<file path="config.mk">
export PLATFORM = ihp-sg13g2
export DESIGN_NAME = pipe_hazard_ctrl
export DESIGN_NICKNAME = d
export VERILOG_FILES = /design/src/rtl/pipe_hazard_ctrl.sv
export SDC_FILE = /design/constraint.sdc
export NUM_CORES = 1
export LEC_CHECK = 0
export BUFFER_PORTS_ARGS = -buffer_cell sg13g2_buf_4
export CAP_MARGIN = 40
export CORE_MARGIN = 22
export CORE_UTILIZATION = 49
export DETAILED_ROUTE_END_ITERATION = 7
export PLACE_DENSITY = 0.76
export SLEW_MARGIN = 30
export SYNTH_ARGS = -nofsm -noshare
export SYNTH_HDL_FRONTEND = slang
export SYNTH_SLANG_ARGS = --single-unit
</file>
<file path="constraint.sdc">
create_clock -name clk -period 1.6 [get_ports clk]
set_clock_uncertainty 0.2 [all_clocks]
set_input_delay 0.16 -clock clk [delete_from_list [all_inputs] [get_ports clk]]
set_output_delay 0.16 -clock clk [all_outputs]
set_load 0.01 [all_outputs]
</file>
<file path="src/rtl/pipe_hazard_ctrl.sv">
// rtl/pipe_hazard_ctrl.sv - hazard detection, forwarding select and stage sequencing for the 5-stage pipeline
module pipe_hazard_ctrl #(
    parameter int ADDR_W   = 5,
    parameter int LOAD_LAT = 1,
    parameter int CNT_W    = 32,
    parameter int DEBUG_EN = 1
) (
    input  logic              clk,
    input  logic              rst,
    input  logic [ADDR_W-1:0] addr_rs,
    input  logic [ADDR_W-1:0] addr_rt,
    input  logic              rs_used,
    input  logic              rt_used,
    input  logic              is_store_id,
    input  logic              wb_wen_exe,
    input  logic [ADDR_W-1:0] regw_addr_exe,
    input  logic              is_load_exe,
    input  logic              wb_wen_mem,
    input  logic [ADDR_W-1:0] regw_addr_mem,
    input  logic              mem_ren_mem,
    input  logic              mem_req,
    input  logic              mem_ack,
    input  logic              jump_en,
    input  logic              exc_en,
    input  logic              debug_en,
    input  logic              debug_step,
    output logic [1:0]        fwd_a,
    output logic [1:0]        fwd_b,
    output logic              fwd_m,
    output logic              if_en,
    output logic              id_en,
    output logic              exe_en,
    output logic              mem_en,
    output logic              wb_en,
    output logic              if_rst,
    output logic              id_rst,
    output logic              exe_rst,
    output logic              mem_rst,
    output logic              wb_rst,
    output logic [CNT_W-1:0]  stall_cycles
);

    typedef enum logic [1:0] {
        RUN    = 2'd0,
        LSTALL = 2'd1,
        MWAIT  = 2'd2
    } state_t;

    state_t             state_q, state_d;
    logic [3:0]         lcnt_q, lcnt_d;
    logic               ret_lstall_q, ret_lstall_d;
    logic [CNT_W-1:0]   stall_cycles_q, stall_cycles_d;
    logic               debug_step_prev_q, debug_step_prev_d;

    logic exe_wr_ok, mem_wr_ok;
    logic exe_hit_a, exe_hit_b, mem_hit_a, mem_hit_b;
    logic ldh, step_rise, dbg_freeze, mwait_cond, eff_lstall, count_cycle;

    assign exe_wr_ok = wb_wen_exe && (regw_addr_exe != '0);
    assign mem_wr_ok = wb_wen_mem && (regw_addr_mem != '0);
    assign exe_hit_a = exe_wr_ok && (regw_addr_exe == addr_rs);
    assign exe_hit_b = exe_wr_ok && (regw_addr_exe == addr_rt);
    assign mem_hit_a = mem_wr_ok && (regw_addr_mem == addr_rs);
    assign mem_hit_b = mem_wr_ok && (regw_addr_mem == addr_rt);

    assign ldh = exe_wr_ok && is_load_exe &&
                 ((rs_used && (regw_addr_exe == addr_rs)) ||
                  (rt_used && !is_store_id && (regw_addr_exe == addr_rt)));

    assign step_rise  = debug_step && !debug_step_prev_q;
    assign dbg_freeze = (DEBUG_EN != 0) && debug_en && !step_rise;
    assign mwait_cond = mem_req && !mem_ack;
    // On the ack cycle out of MWAIT the unit behaves as the state it left.
    assign eff_lstall = (state_q == LSTALL) || ((state_q == MWAIT) && ret_lstall_q);

    assign stall_cycles = stall_cycles_q;

    always_comb begin
        fwd_a = 2'd0;
        fwd_b = 2'd0;
        fwd_m = 1'b0;
        if (!rst) begin
            if (mem_hit_a) fwd_a = mem_ren_mem ? 2'd3 : 2'd2;
            if (exe_hit_a) fwd_a = 2'd1;
            if (mem_hit_b) fwd_b = mem_ren_mem ? 2'd3 : 2'd2;
            if (exe_hit_b) fwd_b = 2'd1;
            fwd_m = rt_used && is_store_id && is_load_exe && exe_hit_b;
        end
    end

    always_comb begin
        if_en  = 1'b1;
        id_en  = 1'b1;
        exe_en = 1'b1;
        mem_en = 1'b1;
        wb_en  = 1'b1;
        if_rst  = 1'b0;
        id_rst  = 1'b0;
        exe_rst = 1'b0;
        mem_rst = 1'b0;
        wb_rst  = 1'b0;
        state_d           = state_q;
        lcnt_d            = lcnt_q;
        ret_lstall_d      = ret_lstall_q;
        stall_cycles_d    = stall_cycles_q;
        debug_step_prev_d = debug_step;
        count_cycle       = 1'b0;

        if (rst) begin
            if_rst  = 1'b1;
            id_rst  = 1'b1;
            exe_rst = 1'b1;
            mem_rst = 1'b1;
            wb_rst  = 1'b1;
            state_d           = RUN;
            lcnt_d            = 4'd0;
            ret_lstall_d      = 1'b0;
            stall_cycles_d    = '0;
            debug_step_prev_d = 1'b0;
        end else if (dbg_freeze) begin
            if_en  = 1'b0;
            id_en  = 1'b0;
            exe_en = 1'b0;
            mem_en = 1'b0;
            wb_en  = 1'b0;
        end else if (mwait_cond) begin
            if_en  = 1'b0;
            id_en  = 1'b0;
            exe_en = 1'b0;
            mem_en = 1'b0;
            wb_rst = 1'b1;
            state_d     = MWAIT;
            count_cycle = 1'b1;
            if (state_q != MWAIT) ret_lstall_d = (state_q == LSTALL);
        end else if (exc_en) begin
            id_rst  = 1'b1;
            exe_rst = 1'b1;
            mem_rst = 1'b1;
            state_d = RUN;
            lcnt_d  = 4'd0;
        end else if (eff_lstall || ldh) begin
            if_en   = 1'b0;
            id_en   = 1'b0;
            exe_rst = 1'b1;
            count_cycle = 1'b1;
            if (eff_lstall) begin
                lcnt_d  = lcnt_q - 4'd1;
                state_d = (lcnt_q == 4'd1) ? RUN : LSTALL;
            end else if (LOAD_LAT > 1) begin
                lcnt_d  = 4'(LOAD_LAT - 1);
                state_d = LSTALL;
            end else begin
                state_d = RUN;
            end
        end else begin
            id_rst  = jump_en;
            state_d = RUN;
        end

        if (count_cycle && (stall_cycles_q != '1)) stall_cycles_d = stall_cycles_q + 1'b1;
    end

    always_ff @(posedge clk) begin
        if (rst) begin
            state_q           <= RUN;
            lcnt_q            <= 4'd0;
            ret_lstall_q      <= 1'b0;
            stall_cycles_q    <= '0;
            debug_step_prev_q <= 1'b0;
        end else begin
            state_q           <= state_d;
            lcnt_q            <= lcnt_d;
            ret_lstall_q      <= ret_lstall_d;
            stall_cycles_q    <= stall_cycles_d;
            debug_step_prev_q <= debug_step_prev_d;
        end
    end

endmodule

</file>
# [Word-level counts from Yosys, hierarchy flattened]
# Index checks and enable logic that the tools add are counted.
[word_totals] regBits=40 output_inout_bits=47 word_cells=99
[op_classes] n_addsub=2 n_eq_ne=9 mux=49 bitwise_logic=2 reduce_logical=32
[ops] op="$mux 1" count=36
[ops] op="$add 32x1->32 const B" count=1
[ops] op="$mux 32" count=1
[ops] op="$ne 32x32->1 const B" count=1
[ops] op="$eq 5x5->1" count=4
[ops] op="$logic_and 1x1->1" count=19
[ops] op="$mux 2" count=9
[ops] op="$mux 4" count=3
[ops] op="$reduce_bool 5->1" count=2
[ops] op="$eq 4x1->1 const B" count=1
[ops] op="$logic_not 1->1" count=4
[ops] op="$reduce_and 4->1" count=1
[ops] op="$reduce_bool 2->1" count=2
[ops] op="$sub 4x1->4 const B" count=1
[ops] op="$logic_or 1x1->1" count=3
[ops] op="$reduce_and 3->1" count=1
[ops] op="$eq 2x1->1 const B" count=1
[ops] op="$eq 2x2->1 const B" count=1
[ops] op="$ne 2x2->1 const B" count=1
[ops] op="$not 1->1" count=2

# [Depth between registers and ports, before layout]
[logic_depth] ltp_word=13 ltp_mapped=8 mapped_depth_nobuf=6

# [Least setup slack after synthesis]
# OpenSTA, ideal clock, no wires.
[synth_path] kind="register to register" startpoint="register stall_cycles_q[2], in the netlist stall_cycles[2]" endpoint="register stall_cycles_q[26], in the netlist stall_cycles[26]" setup_time_ns=0.118 arrival_ns=1.303 t_required_ns=1.282 path_slack_ns=-0.021 path_stages_with_launch=7 n_path_buf=0 period_less_slack_ns=1.621 path_cell_list="dfrbpq_1 nand4_1 nor4_2 nand2b_2 nor2_2 nand4_1 mux2_1"
[synth_via] elab_chain_len=2
[synth_rtl] item="start: declaration" line="52" text="logic [CNT_W-1:0] stall_cycles_q, stall_cycles_d;"
[synth_rtl] item="start signal: assignment" line="174" text="stall_cycles_q <= stall_cycles_d;"
[synth_rtl] item="$add 32x1->32 or $ne 32x32->1 (tied branches)" line="160" text="if (count_cycle && (stall_cycles_q != '1)) stall_cycles_d = stall_cycles_q + 1'b1;"
[synth_rtl] item="$mux 32 or $logic_and 1x1->1 (tied branches)" line="160"
# Several ways; a longest one is shown, not always the timed one. The select of a mux whose other input is x is not followed.
# A chain may end at the register's enable or synchronous reset.

# [Worst setup path after layout]
[layout_path] startpoint="input port exc_en" endpoint="register stall_cycles_q[10], in the netlist stall_cycles[10]"
[layout_via] elab_chain_len=5
[layout_rtl] item="start: declaration" line="24" text="input logic exc_en,"
[layout_rtl] item="$mux 1" line="135" text="end else if (exc_en) begin"
[layout_rtl] item="$mux 1" line="126" text="end else if (mwait_cond) begin"
[layout_rtl] item="$mux 1" line="120" text="end else if (dbg_freeze) begin"
[layout_rtl] item="$mux 1" line="109" text="if (rst) begin"
[layout_rtl] item="$logic_and 1x1->1" line="160"
# No other way between the ends.

==> metrics.cfg <==
[global_routing]
grt_overflow_total=0
first_global_vias=2812
grt_start_max_net_pins=9
grt_antenna_before_repair=0
grt_first_pass_wirelength_um=17400
groute.usage.overall=0.0728

[yosys]
synthFlopType=sg13g2_dfrbpq_1
netlist_area_sq_um=4950
ys_top_cells_by_area=sg13g2_dfrbpq_1, sg13g2_nor2_1, sg13g2_mux2_1, sg13g2_a21oi_1, sg13g2_xor2_1
number_of_standard_cells_after_synthesis=342
ys_types=35
synth_top_cell_by_area=sg13g2_dfrbpq_1
synth_top_cell_area_share=0.396
synth.avg_cell_area_sq_um=14.5
synth_most_common_cell=sg13g2_dfrbpq_1
synth.ff_latch_count=40
ys_seq_area_frac=0.396
ys.warnings.count=1
synth.cells.most_frequent=sg13g2_dfrbpq_1, sg13g2_nor2_1, sg13g2_a21oi_1, sg13g2_nand3_1, sg13g2_nor2b_1

[clocking]
clk_root_buffer_cell=sg13g2_buf_4
htree_num_levels=3
clkSinkCount=40
cts_tree=done
cts.reportedPaths.clkPinSlew_ns=0.04
max-clock-path-buffers=2
cts_buffers=9
clk-insertion-delay-late_ns=0.23

[timing]
final-max-slew-violation-count=0
min_period_ns=1.55
drv_fanout=0
setup-violations-final=0
worst_case_headroom_to_the_max_slew_limit=0.902
worst-slew-pin-transition_ns=0.246
fin_ws_ns=0.0475
fmax_ghz=0.644
final_hold_viol_count=0
grt_setup_unrepaired=true
timing.final.crit_share=0.970

[finish]
area_delta_synth_final_pct=42.6
nNetsFinal=556
diodes=0
drive_above_1_share=0.229
final_core_utilization=0.715
design_area_sq_um=7050

[route]
ant_nets=0
route.final.wire_length_um=11300
drt-pass1-iter-count=4
route.detailed.wl_per_inst_um=21.7
drt-vias-per-instance=5.34
num_vias=2774
drt_drc_violations_left=0
drt_iter0_drc=138

[setup_path]
critical_path.startpoint_type=primary input
timing.critical_path.buf_inv=4
crit_path_end_kind=flip-flop
peak_fanout_along_the_critical_path=8
path_cells=dlygate4sd3_1 -> buf_4 -> nor2b_1 -> a221oi_1 -> nand2b_1 -> o21ai_1 -> buf_8 -> buf_2 -> nand3_1 -> mux2_1
required_ns=1.50
slowest_delay_ns=0.36
cp_data_arrival_time_ns=1.46
timing.setup.critical_path_class=primary input to flip-flop
crit_slowest_cell=sg13g2_dlygate4sd3_1
crit_family=buffers and inverters

[floorplan]
die_h_um=144
initial_utilization=0.502
rows=26
boundaryPins=82
core_region_area_sq_um=9860
well_tap_count=0
full_die_area_sq_um=20900
floorplan.die.width_um=144

[min_path]
hp-class=primary input to flip-flop

[place]
placement.cell_area_sq_um=6770
io_buf_count=81
globalplace.congestion=0.600
dp_hpwl_um=9430
dp_slack_ns=0.00552

[job]
drv_cap=0

[pwr]
p_per_area_nw_per_um2=284
peakVddDrop_uv=3440
cellLeakagePower_nw=214

[run_status]
outcome=completed

==> final timing paths <==
check                           cells after the start                          start                            end  slack, ns
worst max-delay path                               10                         exc_en  stall_cycles[10]$_SDFFE_PP0P_       0.05
worst min register to register                      2  stall_cycles[23]$_SDFFE_PP0P_  stall_cycles[23]$_SDFFE_PP0P_       0.13
worst max register to register                      8  stall_cycles[12]$_SDFFE_PP0P_  stall_cycles[29]$_SDFFE_PP0P_       0.06
worst min-delay path                                3                            rst      ret_lstall_q$_SDFFE_PP0P_       0.05
==> tightest hold or removal path: stages <==
cell and delay [ns]:
sg13g2_buf_4 0.07, sg13g2_buf_1 0.15, sg13g2_a21oi_1 0.05
==> timing repair <==
action,in CTS,in global routing
gates resized for setup,0,14
hold buffers,4,0
setup endpoints to repair,0,29
setup buffers,0,3
hold endpoints to repair,3,0
==> final cells by class <==
type | count | area (sq um)
timing repair buffer | 145 | 1760
inverter | 20 | 111
clock buffer | 9 | 131
tie | 40 | 290
multi-input combinational | 265 | 2800
sequential | 40 | 1960
fill | 523 | 2810
==> flip-flops by register name (all words and copies together) (netlist names) <==
signal and count:
stall_cycles 32, debug_step_prev_q 1, ret_lstall_q 1, lcnt_q 4, state_q 2
==> where the power goes <==
part	internal (mW)	switching, mW
Sequential	1.36	0.00492
Clock	0.206	0.209
Combinational	0.119	0.104
Total	1.69	0.319
==> layer usage <==
| layer | track usage | vias to the layer above | routed length, um |
|---|---|---|---|
| Metal1 | - | 1549 | - |
| Metal2 | 0.182 | 1159 | 5880 |
| Metal3 | 0.117 | 66 | 5000 |
| Metal4 | 0.000660 | 0 | 371 |
| Metal5 | 0 | - | 0 |
==> metrics by stage <==
stage	instances	power, mW	TNS, ns	hold slack (ns)
final	519	2.01	0	0.0532
after floorplan	381	1.49	0	0.0501
after detailed placement	503	1.60	0	0.111
after CTS	516	2.02	0	0.0346
after global placement	503	1.59	0	0.104
after global routing	519	2.08	-0.180	0.0432
==> cells in the final DEF (no fill, tap or decap), types with 5 or more instances in the layout <==
| cell | instances |
|---|---|
| sg13g2_o21ai_1 | 13 |
| sg13g2_xor2_1 | 14 |
| sg13g2_xnor2_1 | 8 |
| sg13g2_a21o_1 | 15 |
| sg13g2_a21oi_1 | 22 |
| sg13g2_nor2b_1 | 18 |
| sg13g2_nor2_1 | 30 |
| sg13g2_buf_1 | 48 |
| sg13g2_nand3_1 | 22 |
| sg13g2_and4_1 | 5 |
| sg13g2_nor3_1 | 15 |
| sg13g2_nor4_1 | 9 |
| sg13g2_dfrbpq_1 | 40 |
| sg13g2_buf_2 | 7 |
| sg13g2_tiehi | 40 |
| sg13g2_nand4_1 | 15 |
| sg13g2_nand2b_1 | 11 |
| sg13g2_and2_1 | 6 |
| sg13g2_mux2_1 | 13 |
| sg13g2_nand2_1 | 20 |
| sg13g2_inv_1 | 19 |
| sg13g2_buf_4 | 91 |
==> kinds of logic (layout without fill, tap and decap cells) <==
kind of cell | after synthesis | after routing | synth area share
AO/OA/AOI/OAI | 56 | 56 | 0.118
multiplexers | 13 | 13 | 0.0477
other | 1 | 40 | 0.00147
flip-flops | 40 | 40 | 0.396
AND/OR/NAND/NOR | 174 | 174 | 0.326
buffers and inverters | 36 | 174 | 0.0459
XOR/XNOR | 22 | 22 | 0.0646
Note: power is estimated with default switching activity, not from simulation.
